**src/rtl/apb_slave_mem.sv**
```systemverilog
// -----------------------------------------------------------------------------
// apb_slave_mem
//
// APB completer that sits on one select line of the APB bridge. It holds a
// byte-wide register-file memory, inserts a fixed number of wait states in
// every access phase, and reports out-of-range addresses with PSLVERR.
//
// The bridge decodes PADDR[8] onto the select lines, so only the low address
// bits arrive here. Addresses at or above MEM_DEPTH have no storage behind
// them. Writes to them are dropped, and any access to them completes with an
// error.
//
// Parameters
//   ADDR_W      local address width
//   DATA_W      data width
//   MEM_DEPTH   number of implemented locations (must be <= 2**ADDR_W)
//   WAIT_CYCLES wait states inserted in each access phase (0 = zero-wait)
//
// Ports
//   PCLK     in   clock, rising edge
//   PRESET   in   asynchronous, active-high reset
//   PSEL     in   slave select from the bridge
//   PENABLE  in   access-phase indicator
//   PWRITE   in   1 = write, 0 = read
//   PADDR    in   local address            [ADDR_W-1:0]
//   PWDATA   in   write data               [DATA_W-1:0]
//   PRDATA   out  read data, 0 unless a good read is completing
//   PREADY   out  transfer completes on the edge where PREADY = 1
//   PSLVERR  out  error response, only ever asserted together with PREADY
// -----------------------------------------------------------------------------
module apb_slave_mem #(
  parameter int ADDR_W      = 8,
  parameter int DATA_W      = 8,
  parameter int MEM_DEPTH   = 128,
  parameter int WAIT_CYCLES = 2
) (
  input  logic              PCLK,
  input  logic              PRESET,
  input  logic              PSEL,
  input  logic              PENABLE,
  input  logic              PWRITE,
  input  logic [ADDR_W-1:0] PADDR,
  input  logic [DATA_W-1:0] PWDATA,
  output logic [DATA_W-1:0] PRDATA,
  output logic              PREADY,
  output logic              PSLVERR
);

  // The wait counter needs at least one bit, even when there are no wait
  // states.
  localparam int CNT_W = (WAIT_CYCLES > 0) ? $clog2(WAIT_CYCLES + 1) : 1;
  localparam int IDX_W = (MEM_DEPTH > 1) ? $clog2(MEM_DEPTH) : 1;

  localparam logic [CNT_W-1:0]  CNT_LOAD  = CNT_W'(WAIT_CYCLES);
  // The limit is one bit wider than the address, so a depth of 2**ADDR_W
  // can still be represented.
  localparam logic [ADDR_W:0]   DEPTH_LIM = (ADDR_W + 1)'(MEM_DEPTH);

  typedef enum logic {
    IDLE   = 1'b0,
    ACCESS = 1'b1
  } state_e;

  // ---------------------------------------------------------------------------
  // State
  // ---------------------------------------------------------------------------
  state_e              state_q, state_d;
  logic [CNT_W-1:0]    cnt_q,   cnt_d;
  logic [ADDR_W-1:0]   addr_q,  addr_d;
  logic                write_q, write_d;
  logic [DATA_W-1:0]   wdata_q, wdata_d;

  logic [DATA_W-1:0]   mem_q [MEM_DEPTH];

  // ---------------------------------------------------------------------------
  // Decode of the latched transfer
  // ---------------------------------------------------------------------------
  logic              in_range;
  logic [IDX_W-1:0]  mem_idx;
  logic              ready;
  logic              complete;
  logic              mem_we;

  assign in_range = ({1'b0, addr_q} < DEPTH_LIM);
  assign mem_idx  = addr_q[IDX_W-1:0];

  // Ready depends only on registered state. Bus inputs cannot ripple
  // through to PREADY.
  assign ready    = (state_q == ACCESS) && (cnt_q == '0);
  assign complete = ready && PSEL && PENABLE;
  assign mem_we   = complete && write_q && in_range;

  // ---------------------------------------------------------------------------
  // Next-state logic
  // ---------------------------------------------------------------------------
  always_comb begin
    // NOTE: every signal gets a default before the case, so no path through
    // this block can leave a value unassigned and infer a latch.
    state_d = state_q;
    cnt_d   = cnt_q;
    addr_d  = addr_q;
    write_d = write_q;
    wdata_d = wdata_q;

    unique case (state_q)
      IDLE: begin
        // Only a proper setup phase starts a transfer. If PSEL and PENABLE
        // are both high without a preceding setup phase, the bus is ignored.
        if (PSEL && !PENABLE) begin
          state_d = ACCESS;
          addr_d  = PADDR;
          write_d = PWRITE;
          wdata_d = PWDATA;
          cnt_d   = CNT_LOAD;
        end
      end

      ACCESS: begin
        if (!PSEL) begin
          // The bridge abandoned the transfer. Nothing is written and no
          // error is reported.
          state_d = IDLE;
        end else if (cnt_q != '0) begin
          cnt_d = cnt_q - CNT_W'(1);
        end else if (PENABLE) begin
          // This is the completion edge. Returning straight to IDLE lets a
          // setup phase in the next cycle be accepted.
          state_d = IDLE;
        end
      end
    endcase
  end

  // ---------------------------------------------------------------------------
  // Control and latched-transfer registers
  // ---------------------------------------------------------------------------
  always_ff @(posedge PCLK or posedge PRESET) begin
    if (PRESET) begin
      state_q <= IDLE;
      cnt_q   <= '0;
      addr_q  <= '0;
      write_q <= 1'b0;
      wdata_q <= '0;
    end else begin
      // NOTE: sequential state is updated only with non-blocking assignments,
      // so every flop samples values from before the edge.
      state_q <= state_d;
      cnt_q   <= cnt_d;
      addr_q  <= addr_d;
      write_q <= write_d;
      wdata_q <= wdata_d;
    end
  end

  // ---------------------------------------------------------------------------
  // Register-file memory
  // ---------------------------------------------------------------------------
  always_ff @(posedge PCLK or posedge PRESET) begin
    if (PRESET) begin
      // NOTE: this array is deliberately reset. The block must read back 0
      // from every location after reset, so it is built from flops rather
      // than a RAM macro.
      for (int i = 0; i < MEM_DEPTH; i++) begin
        mem_q[i] <= '0;
      end
    end else if (mem_we) begin
      mem_q[mem_idx] <= wdata_q;
    end
  end

  // ---------------------------------------------------------------------------
  // Outputs
  // ---------------------------------------------------------------------------
  // A read of a location written on the previous completion edge returns the
  // new value, because the array read is asynchronous.
  always_comb begin
    PREADY  = ready;
    PSLVERR = ready && !in_range;
    PRDATA  = '0;
    if (ready && !write_q && in_range) begin
      PRDATA = mem_q[mem_idx];
    end
  end

endmodule

```
**config.mk**
```make
export PLATFORM = ihp-sg13g2
export DESIGN_NAME = apb_slave_mem
export DESIGN_NICKNAME = d
export VERILOG_FILES = /design/src/rtl/apb_slave_mem.sv
export SDC_FILE = /design/constraint.sdc
export NUM_CORES = 2
export LEC_CHECK = 0
export ABC_AREA = 1
export ABC_CLOCK_PERIOD_IN_PS = 23700
export BUFFER_PORTS_ARGS = -buffer_cell sg13g2_buf_2
export CAP_MARGIN = 20
export CORE_ASPECT_RATIO = 0.9
export CORE_MARGIN = 17
export CORE_UTILIZATION = 40
export CTS_CLUSTER_DIAMETER = 100
export CTS_CLUSTER_SIZE = 8
export DETAILED_ROUTE_END_ITERATION = 12
export PLACE_DENSITY = 0.58
export SKIP_LAST_GASP = 1
export SYNTH_ARGS = -nofsm -noshare
export SYNTH_HDL_FRONTEND = slang
export SYNTH_SLANG_ARGS = --single-unit
```
**constraint.sdc**
```tcl
create_clock -name PCLK -period 23.7 [get_ports PCLK]
set_clock_uncertainty 0.05 [all_clocks]
set_input_delay 1.185 -clock PCLK [delete_from_list [all_inputs] [get_ports PCLK]]
set_output_delay 1.185 -clock PCLK [all_outputs]
set_load 0.05 [all_outputs]
```
**ihp-sg13g2_excerpts/config.mk**
```make
# Excerpt of ihp-sg13g2/config.mk
# A value set with ?= is a default, which the design's own settings replace.
export DONT_USE_CELLS += \
sg13g2_lgcp_1 \
sg13g2_sighold \
sg13g2_slgcp_1 \
sg13g2_dfrbp_2
export CORE_MARGIN ?= 17.5
export PLACE_DENSITY ?= 0.65
export MIN_ROUTING_LAYER    ?= Metal2
export MAX_ROUTING_LAYER    ?= Metal5
```
**ihp-sg13g2_excerpts/tech.lef**
```lef
# Excerpt of ihp-sg13g2/lef/sg13g2_tech.lef
LAYER Metal2
  TYPE ROUTING ;
  DIRECTION VERTICAL ;
  PITCH 0.48 ;
  WIDTH 0.20 ;
END Metal2
LAYER Metal3
  TYPE ROUTING ;
  DIRECTION HORIZONTAL ;
  PITCH 0.42 ;
  WIDTH 0.20 ;
END Metal3
LAYER Metal4
  TYPE ROUTING ;
  DIRECTION VERTICAL ;
  PITCH 0.48 ;
  WIDTH 0.20 ;
END Metal4
LAYER Metal5
  TYPE ROUTING ;
  DIRECTION HORIZONTAL ;
  PITCH 0.42 ;
  WIDTH 0.20 ;
END Metal5
# Excerpt of ihp-sg13g2/lef/sg13g2_stdcell.lef
SITE CoreSite
  CLASS CORE ;
  SIZE 0.48 BY 3.78 ;
END CoreSite
```
**ihp-sg13g2_excerpts/setRC.tcl**
```tcl
# Excerpt of ihp-sg13g2/setRC.tcl
# kohm/um and pF/um, for estimates until the routed wires are extracted.
set_layer_rc -layer Metal2 -resistance 2.53519E-03 -capacitance 1.69121E-04
set_layer_rc -layer Metal3 -resistance 1.54329E-03 -capacitance 1.82832E-04
set_layer_rc -layer Metal4 -resistance 6.31424E-04 -capacitance 1.66454E-04
set_layer_rc -layer Metal5 -resistance 6.84051E-04 -capacitance 8.57431E-05
set_wire_rc -signal -resistance 2.07259E-03 -capacitance 1.73072E-04
set_wire_rc -clock -resistance 2.48603E-03 -capacitance 1.44812E-04
```
**ihp-sg13g2_excerpts/cells.lib**
```liberty
/* Excerpt of the cell library that the flow read, with its values unchanged. It holds, for a
   selection of cell families, the type with the most total area after synthesis. Some cells of the
   worst setup path after layout are included. Some of that path's arcs have their delay table, with
   only the index points near the path's slews and loads. Other cells, attributes and tables are
   omitted. */
/* ihp-sg13g2/lib/sg13g2_stdcell_typ_1p20V_25C.lib */
library (sg13g2_stdcell_typ_1p20V_25C) {
  delay_model : table_lookup;
  capacitive_load_unit (1,pf);
  leakage_power_unit : "1pW";
  time_unit : "1ns";
  voltage_unit : "1V";
  input_threshold_pct_fall : 50;
  input_threshold_pct_rise : 50;
  nom_temperature : 25;
  nom_voltage : 1.2;
  output_threshold_pct_fall : 50;
  output_threshold_pct_rise : 50;
  slew_lower_threshold_pct_fall : 20;
  slew_lower_threshold_pct_rise : 20;
  slew_upper_threshold_pct_fall : 80;
  slew_upper_threshold_pct_rise : 80;
  operating_conditions (sg13g2_stdcell_typ_1p20V_25C) {
    process : 1;
    temperature : 25;
    voltage : 1.2;
  }
  lu_table_template (TIMING_DELAY_7x7ds1) {
    variable_1 : input_net_transition;
    variable_2 : total_output_net_capacitance;
  }
  cell (sg13g2_a21oi_1) {
    area : 9.072;
    pin (Y) {
      direction : "output";
      function : "!((A1*A2)+B1)";
      timing () {
        related_pin : "A2";
        timing_sense : negative_unate;
        timing_type : combinational;
        cell_rise (TIMING_DELAY_7x7ds1) {
          index_1 ("0.0186, 0.0966, 0.174");
          index_2 ("0.001, 0.0234, 0.039");
          values ( \
            "0.0549455, 0.186451, 0.276798", \
            "0.0831245, 0.219637, 0.310125", \
            "0.100136, 0.247476, 0.338835" \
          );
        }
      }
    }
    pin (A1) {
      direction : "input";
      capacitance : 0.00301392;
      rise_capacitance : 0.00298592;
      fall_capacitance : 0.00304192;
    }
    pin (A2) {
      direction : "input";
      capacitance : 0.00304949;
      rise_capacitance : 0.00309582;
      fall_capacitance : 0.00300316;
    }
    pin (B1) {
      direction : "input";
      capacitance : 0.00287829;
      rise_capacitance : 0.0029488;
      fall_capacitance : 0.00280779;
    }
  }
  cell (sg13g2_buf_16) {
    area : 45.36;
    cell_leakage_power : 1385.39;
    pin (X) {
      direction : "output";
      function : "A";
    }
    pin (A) {
      direction : "input";
      capacitance : 0.0170499;
      rise_capacitance : 0.0173358;
      fall_capacitance : 0.016764;
    }
  }
  cell (sg13g2_buf_2) {
    area : 9.072;
    pin (X) {
      direction : "output";
      function : "A";
      timing () {
        related_pin : "A";
        timing_sense : positive_unate;
        timing_type : combinational;
        cell_rise (TIMING_DELAY_7x7ds1) {
          index_1 ("0.174, 0.3294");
          index_2 ("0.0468, 0.078, 0.1296");
          values ( \
            "0.190429, 0.234213, 0.306203", \
            "0.229717, 0.272788, 0.344359" \
          );
        }
      }
    }
    pin (A) {
      direction : "input";
      capacitance : 0.00261926;
      rise_capacitance : 0.002663;
      fall_capacitance : 0.00257552;
    }
  }
  cell (sg13g2_dfrbpq_1) {
    area : 48.9888;
    cell_leakage_power : 510.516;
    pin (Q) {
      direction : "output";
      function : "IQ";
      timing () {
        related_pin : "CLK";
        timing_sense : non_unate;
        timing_type : rising_edge;
        cell_rise (TIMING_DELAY_7x7ds1) {
          index_1 ("0.0186, 0.0966");
          index_2 ("0.001, 0.0234");
          values ( \
            "0.156312, 0.221556", \
            "0.193883, 0.259702" \
          );
        }
      }
    }
    pin (CLK) {
      direction : "input";
      capacitance : 0.00276968;
      rise_capacitance : 0.00296935;
      fall_capacitance : 0.00253673;
    }
    pin (D) {
      direction : "input";
      capacitance : 0.00141962;
      rise_capacitance : 0.00140953;
      fall_capacitance : 0.00142972;
    }
    pin (RESET_B) {
      direction : "input";
      capacitance : 0.00508666;
      rise_capacitance : 0.00509659;
      fall_capacitance : 0.00507838;
    }
    ff (IQ,IQN) {
      clear : "RESET_B'";
      clocked_on : "CLK";
      next_state : "D";
    }
  }
  cell (sg13g2_inv_2) {
    area : 7.2576;
    pin (Y) {
      direction : "output";
      function : "!(A)";
      timing () {
        related_pin : "A";
        timing_sense : negative_unate;
        timing_type : combinational;
        cell_fall (TIMING_DELAY_7x7ds1) {
          index_1 ("0.0966, 0.174");
          index_2 ("0.001, 0.0468, 0.078");
          values ( \
            "0.0342181, 0.117249, 0.15504", \
            "0.0429622, 0.15119, 0.195612" \
          );
        }
      }
    }
    pin (A) {
      direction : "input";
      capacitance : 0.00567488;
      rise_capacitance : 0.0057764;
      fall_capacitance : 0.00557335;
    }
  }
  cell (sg13g2_nand2_1) {
    area : 7.2576;
    cell_leakage_power : 81.2456;
    pin (Y) {
      direction : "output";
      function : "!(A*B)";
      timing () {
        related_pin : "A";
        timing_sense : negative_unate;
        timing_type : combinational;
        cell_rise (TIMING_DELAY_7x7ds1) {
          index_1 ("0.0186, 0.0966, 0.174");
          index_2 ("0.001, 0.0234, 0.039, 0.0648, 0.108");
          values ( \
            "0.022718, 0.0868603, 0.130096, 0.20142, 0.320847", \
            "0.0437056, 0.129513, 0.174291, 0.246105, 0.365471", \
            "0.0541793, 0.163308, 0.213434, 0.287968, 0.407899" \
          );
        }
      }
    }
    pin (A) {
      direction : "input";
      capacitance : 0.00288593;
      rise_capacitance : 0.00292764;
      fall_capacitance : 0.00284422;
    }
    pin (B) {
      direction : "input";
      capacitance : 0.00297812;
      rise_capacitance : 0.00309603;
      fall_capacitance : 0.0028602;
    }
  }
  cell (sg13g2_nor2_1) {
    area : 7.2576;
    cell_leakage_power : 82.9235;
    pin (Y) {
      direction : "output";
      function : "!(A+B)";
      timing () {
        related_pin : "B";
        timing_sense : negative_unate;
        timing_type : combinational;
        cell_fall (TIMING_DELAY_7x7ds1) {
          index_1 ("0.0186, 0.0966");
          index_2 ("0.001, 0.0234");
          values ( \
            "0.0219387, 0.0737406", \
            "0.0431965, 0.119781" \
          );
        }
      }
    }
    pin (A) {
      direction : "input";
      capacitance : 0.00304068;
      rise_capacitance : 0.00301218;
      fall_capacitance : 0.00306918;
    }
    pin (B) {
      direction : "input";
      capacitance : 0.00291906;
      rise_capacitance : 0.00299277;
      fall_capacitance : 0.00284534;
    }
  }
  cell (sg13g2_o21ai_1) {
    area : 9.072;
    cell_leakage_power : 126.64;
    pin (Y) {
      direction : "output";
      function : "!((A1+A2)*B1)";
    }
    pin (A1) {
      direction : "input";
      capacitance : 0.00337155;
      rise_capacitance : 0.00346418;
      fall_capacitance : 0.00327892;
    }
    pin (A2) {
      direction : "input";
      capacitance : 0.0033406;
      rise_capacitance : 0.00352754;
      fall_capacitance : 0.00315366;
    }
    pin (B1) {
      direction : "input";
      capacitance : 0.00320963;
      rise_capacitance : 0.00329962;
      fall_capacitance : 0.00311964;
    }
  }
}
```
==> Word level (Yosys, flattened, before mapping) <==
Index checks and enable logic that the tools add are counted.
{ "totals": {"ff_bits": 1044, "latch_bits": 0, "output_inout_bits": 10, "mem_count": 0, "mem_bits_rw": 0, "in_bits": 21, "mem_bits_ro": 0} }
{ "op_classes": {"eq_ne": 3, "div": 0, "n_shift": 0, "n_mul": 0, "n_lt_le_gt_ge": 3, "n_bitwise": 2, "n_addsub": 1, "n_reduce_logical": 17, "n_mux": 16} }
{ "op_table": {"columns": ["op", "count"], "rows": [
  ["bitwise mux 1024 bit", 1],
  ["binary-select mux 8 bit (select 7 bit)", 1],
  ["demux 8 bit (select 7 bit)", 1],
  ["two-way mux 8 bit", 4],
  ["logical AND 1 bit", 10],
  ["greater-or-equal comparator 8 bit (second input constant)", 1],
  ["< comparator 8 x 1 -> 1 bit (second input constant)", 1],
  ["< comparator 8 bit (second input constant)", 1],
  ["NOT 7 -> 8 bit", 1],
  ["two-way mux 2 bit", 3],
  ["two-way mux 1 bit", 4],
  ["inequality test 2 bit (second input constant)", 2],
  ["case mux 2 bit (2 select lines)", 1],
  ["logical NOT 1 bit", 3],
  ["AND reduction 3 bit", 1],
  ["logical NOT 2 bit", 1],
  ["inequality test 2 x 1 -> 1 bit (second input constant)", 1],
  ["case mux 1 bit (2 select lines)", 1],
  ["AND reduction 2 bit", 1],
  ["nonzero test 2 bit", 1],
  ["subtractor 2 x 1 -> 2 bit (second input constant)", 1],
  ["NOT 1 bit", 1]
]} }

==> Logic depth before layout (Yosys ltp) <==
{ "logic_depth": {"depth_word": 6, "ltp_mapped": 17, "mapped_depth_nobuf": 14} }

==> Worst setup path after synthesis <==
No wires, ideal clock.
{ "synth_path": {"path_kind": "register -> output", "from": "register addr_q[0]", "to": "output PRDATA[1]", "slack_ns": 21.032, "stages_incl_launch_ff": 17, "t_required_ns": 22.465, "t_arrival_ns": 1.433, "path_cell_list": "dfrbpq_1 -> buf_2 -> inv_2 -> buf_8 -> nor3_1 -> buf_2 -> buf_8 -> buf_16 -> buf_16 -> nand2_1 -> o21ai_1 -> nor2_1 -> a21oi_1 -> nor2_1 -> nand2_1 -> nor2_1 -> a21oi_1"} }
{ "synth_via": {"elab_chain_len": 5, "word_cells_on_any_way": 7, "classes_between": "order compare: 1; mux: 4; bitwise: 1; reduce/logical: 1"} }
{ "synth_lines": {"columns": ["element", "line_no", "source"], "rows": [
  ["from (decl)", "69", "logic [ADDR_W-1:0] addr_q, addr_d;"],
  ["from (signal assigned)", "149", "addr_q <= addr_d;"],
  ["NOT 7 -> 8 bit (implied by the code)", "181", "PRDATA = mem_q[mem_idx];"],
  ["binary-select mux 8 bit (select 7 bit)", "181", null],
  ["two-way mux 8 bit (implied by the code) (2 in a row)", "181", null],
  ["two-way mux 8 bit *", "180", "if (ready && !write_q && in_range) begin"],
  ["to (decl)", "44", "output logic [DATA_W-1:0] PRDATA,"]
]} }
Mark *: on every way between the ends. The rest lies on a longest branch, timed or not. The select of a mux whose other input is x is not followed.

==> Final worst setup path <==
{ "layout_path": {"from": "register addr_q[0]", "to": "output PRDATA[0]"} }
The elaborated chain is that of the path after synthesis.

==> Cells and area after synthesis, for the excerpt's cell types <==
{ "synth_cells_by_type": {"columns": ["cell", "count", "total_area_um2"], "rows": [
  ["dfrbpq_1", 1044, 51144.3],
  ["nand2_1", 2369, 17193.3],
  ["o21ai_1", 1163, 10550.7],
  ["buf_16", 162, 7348.3],
  ["nor2_1", 349, 2532.9],
  ["buf_2", 59, 535.2],
  ["a21oi_1", 57, 517.1],
  ["inv_2", 4, 29.0],
  ["types not in the excerpt (14)", 882, 9696.2],
  ["total", 6089, 99547.1]
]} }

==> Worst setup path after layout, arc by arc <==
With extracted wires. A load is pins plus wire; the timer also models wire resistance, so a delay can differ from the table's value at that load.
{ "layout_path_start": {"path_kind": "register -> output", "launch_clk_at_ns": 0.4216} }
{ "layout_path_arcs": {"columns": ["cell", "pins", "edge_in_out", "wire_delay_in_ns", "input_transition_ns", "load_cap_pF", "arc_delay_ns"], "rows": [
  ["dfrbpq_1", "CLK -> Q", "rise -> rise", 0.0000, 0.0248, 0.0140, 0.1970],
  ["buf_1", "A -> X", "rise -> rise", 0.0001, 0.0652, 0.0407, 0.1835],
  ["inv_2", "A -> Y", "rise -> fall", 0.0001, 0.1707, 0.0121, 0.0685],
  ["nor3_1", "C -> Y", "fall -> rise", 0.0001, 0.0478, 0.0835, 0.7912],
  ["buf_1", "A -> X", "rise -> rise", 0.0022, 1.0444, 0.0758, 0.4356],
  ["buf_1", "A -> X", "rise -> rise", 0.0014, 0.3147, 0.0629, 0.3091],
  ["buf_1", "A -> X", "rise -> rise", 0.0010, 0.2607, 0.0521, 0.2676],
  ["nand2_1", "A -> Y", "rise -> fall", 0.0022, 0.2176, 0.0034, 0.0862],
  ["nand2_1", "A -> Y", "fall -> rise", 0.0000, 0.0638, 0.0036, 0.0436],
  ["nor2_1", "B -> Y", "rise -> fall", 0.0000, 0.0492, 0.0102, 0.0554],
  ["nand2_1", "A -> Y", "fall -> rise", 0.0002, 0.0434, 0.0068, 0.0478],
  ["nand2_1", "A -> Y", "rise -> fall", 0.0001, 0.0411, 0.0035, 0.0479],
  ["nand2_1", "A -> Y", "fall -> rise", 0.0000, 0.0805, 0.0134, 0.0842],
  ["nor2_1", "B -> Y", "rise -> fall", 0.0003, 0.0724, 0.0033, 0.0437],
  ["nand2_1", "A -> Y", "fall -> rise", 0.0000, 0.0546, 0.0421, 0.1579],
  ["nor2_1", "A -> Y", "rise -> fall", 0.0025, 0.1851, 0.0069, 0.0928],
  ["a21oi_1", "A2 -> Y", "fall -> rise", 0.0001, 0.0605, 0.0259, 0.2183],
  ["buf_2", "A -> X", "rise -> rise", 0.0010, 0.2663, 0.0526, 0.2214]
]} }
{ "layout_capture": {"t_arrival_ns": 3.7851, "t_required_ns": 22.4650, "slack_ns": 18.6799} }

==> run_results.csv <==
group,metric,value,unit
clock_tree,clk_path_buf_depth,4,
floorplan,rows,124,
sta,timing.final.crit_share,0.212,
worst_setup_path,critPathLaunchType,"flip-flop",
flow_run,max_cap_violations,0,
synth,synth_warnings,1,
route,drt-initial-drc-count,2087,
cells_and_area,register_area,51100,sq um
grt,overflow,0,
floorplan,die_w,560,microns
grt,grt_usage,0.0986,
sta,final.setup.tns,0,ns
pwr,ir_drop,3.07,mV
clock_tree,clk_pin_slew,0.02,ns
floorplan,taps,0,
route,wl_metal3,112,mm
worst_setup_path,crit_required,22.47,ns
cells_and_area,postLayoutCoreUtil,0.411,
cells_and_area,layout_commonest_cell,"nand2_1",
cells_and_area,fin_nets,6571,
cells_and_area,multi_input_area,34400,sq um
grt,antenna_found_initial,0,
clock_tree,cts_tree,"built",
cells_and_area,layout-drive-gt1-share,0.0607,
grt,grt_pass1_wl,325,mm
cells_and_area,n_antenna_cell,0,
clock_tree,htree_num_levels,5,
worst_setup_path,r2r_slack,20.67,ns
pwr,p_comb_frac,0.078,
cells_and_area,final_cells,6552,
route,wl_metal4,5.38,mm
route,via_count,42500,
pwr,pwr-share-seq,0.543,
status,status,"complete, but fails checks",
pwr,finalPower,4.48,mW
grt,grt_max_degree,17,
pwr,power_switching,0.870,mW
route,avgRoutedWirePerCell,33.9,microns
cells_and_area,syn_to_final_growth,1.53,%
clock_tree,cts.sinks,1044,
floorplan,dieArea,284000,sq um
worst_setup_path,r2r_start,"addr_q[0]$_DFFE_PP0P_",
status,violations,"fanout limit",
worst_setup_path,critical_path.endpoint,"PRDATA[0]",
cells_and_area,fin_area,101000,sq um
synth,seq_area_frac_synth,0.514,
route,drt_pass1_iterations,4,
place,gp_congestion,0.483,
sta,setup_slack,18.68,ns
pwr,power.density,44.3,nW/um^2
clock_tree,numCtsBuffers,180,
worst_setup_path,r2r_end,"mem_q[54]$_DFFE_PP0P_",
min_path,holdCritPathClass,"reg -> reg",
place,placed_area,92800,sq um
sta,max_freq,199,MHz
sta,slew_violations,0,
route,ant_nets,0,
sta,drv_fanout,1,
worst_setup_path,reg2reg_depth,10,
clock_tree,postCtsSetupRepairBufs,0,
sta,min_period,5.02,ns
place,dp.cells,6368,
pwr,pwr-share-clk,0.380,
grt,grt_pass1_vias,43100,
cells_and_area,layout_common_cells,"2369 x nand2_1, 1163 x o21ai_1, 1044 x dfrbpq_1",
clock_tree,cts_resized,0,
route,metal2Wirelength,105,mm
floorplan,die_y,507,microns
synth,synth.distinct_cells,22,
worst_setup_path,path_max_fanout,8,
clock_tree,hold_buffers,0,
route,drcViolationCount,0,
place,numPortBuffers,30,
synth,synth.avg_cell_area,16.3,sq um
worst_setup_path,worstSetupPathType,"reg -> out",
place,dp_hpwl,169,mm
synth,synth_seq_cells,1044,
synth,synthCells,6089,
pwr,p_int,3.60,mW
sta,tightest_slew,1.04,ns
pwr,switching_share,0.194,
pwr,leakagePower,9550,nW
sta,setup_viol,0,
floorplan,ios,31,
synth,syn_nets,6110,
worst_setup_path,crit_path_start,"addr_q[0]$_DFFE_PP0P_",
place,pre_cts_slack,19.11,ns
sta,slew_headroom,0.583,
cells_and_area,n_fill_cell,15300,
worst_setup_path,worst_ep_arrival_time,3.79,ns
worst_setup_path,end_kind,"output port",
sta,hold_slack,0.233,ns
synth,synth_area,99500,sq um
route,routed_wl,222,mm
clock_tree,cts_root_buf,"buf_16",
route,vias_per_cell,6.48,
sta,hold_viol_final,0,
floorplan,start_util,0.404,
clock_tree,clock_latency,0.44,ns
floorplan,core_area,246000,sq um
sta,rsz0062_at_grt,"false",
-- power by group through the flow --
stage / Combinational, mW / Clock, mW / Sequential [mW]
finish: 0.348 / 1.70 / 2.43
global route: 0.379 / 1.76 / 2.43
CTS: 0.347 / 1.69 / 2.43
detailed placement: 0.346 / 0 / 2.45
global placement: 0.345 / 0 / 2.45
floorplan: 0.233 / 0 / 2.57
-- worst min path at each step --
stage | start | end | slack (ns) | cells past startpoint
5_1_grt | mem_q[297]$_DFFE_PP0P_ | mem_q[297]$_DFFE_PP0P_ | 0.24 | 2
3_5_place_dp | mem_q[555]$_DFFE_PP0P_ | mem_q[555]$_DFFE_PP0P_ | 0.23 | 2
4_1_cts | wdata_q[4]$_DFFE_PP0P_ | wdata_q[4]$_DFFE_PP0P_ | 0.24 | 2
6_report | wdata_q[5]$_DFFE_PP0P_ | wdata_q[5]$_DFFE_PP0P_ | 0.23 | 2
3_3_place_gp | mem_q[977]$_DFFE_PP0P_ | mem_q[977]$_DFFE_PP0P_ | 0.23 | 2
2_1_floorplan | mem_q[918]$_DFFE_PP0P_ | mem_q[918]$_DFFE_PP0P_ | 0.21 | 2
-- flip-flops by register name, indices dropped and copies added, names as in the netlist --
name and cells:
addr_q 8, cnt_q 2, mem_q 1024, state_q 1, wdata_q 8, write_q 1
-- per-layer routing --
metal / global-route usage / part of all wire
Metal2: 0.216 / 0.47
Metal3: 0.181 / 0.50
Metal4: 0.000360 / 0.024
Metal5: 0 / 0.00043
-- cell families (layout without fill, tap and decap cells) --
kind of cell,Yosys count,in the layout,synth area share
muxes,1,1,0.000182
and+or+nand+nor,3079,3079,0.234
buffers and inverters,745,1208,0.140
AOI/OAI and AO/OA,1220,1220,0.111
DFF,1044,1044,0.514
-- cells in the mapped netlist --
master	n	area (sq um)
nor2_2	13	142
buf_2	59	535
nor2_1	349	2530
nor3_1	5	45.4
nor2b_1	13	118
o21ai_1	1163	10600
nand2_2	161	1750
buf_8	112	2640
mux2_1	1	18.1
nor4_2	1	21.8
buf_16	162	7350
inv_2	4	29.0
buf_1	128	929
a21oi_1	57	517
nand3_1	166	1510
nand2b_1	1	9.07
inv_1	171	931
buf_4	105	1520
nand2b_2	1	14.5
dfrbpq_1	1044	51100
nand2_1	2369	17200
inv_4	4	43.5
-- final cells by class --
class	instances	area share
multi-input cells	4300	0.341
clock inverters	1	0.000108
flip-flops and latches	1044	0.506
inverters	179	0.00993
clock buffers	183	0.0821
repair buffers	845	0.0612
-- critical path, cell delays in order, from the launching register on --
cell and delay [ns]:
dfrbpq_1 0.20, buf_1 0.18, inv_2 0.07, nor3_1 0.79, buf_1 0.44, buf_1 0.31
buf_1 0.27, nand2_1 0.09, nand2_1 0.04, nor2_1 0.06, nand2_1 0.05, nand2_1 0.05
nand2_1 0.08, nor2_1 0.04, nand2_1 0.16, nor2_1 0.09, a21oi_1 0.22, buf_2 0.22
Note: power is estimated with default switching activity, not from simulation.
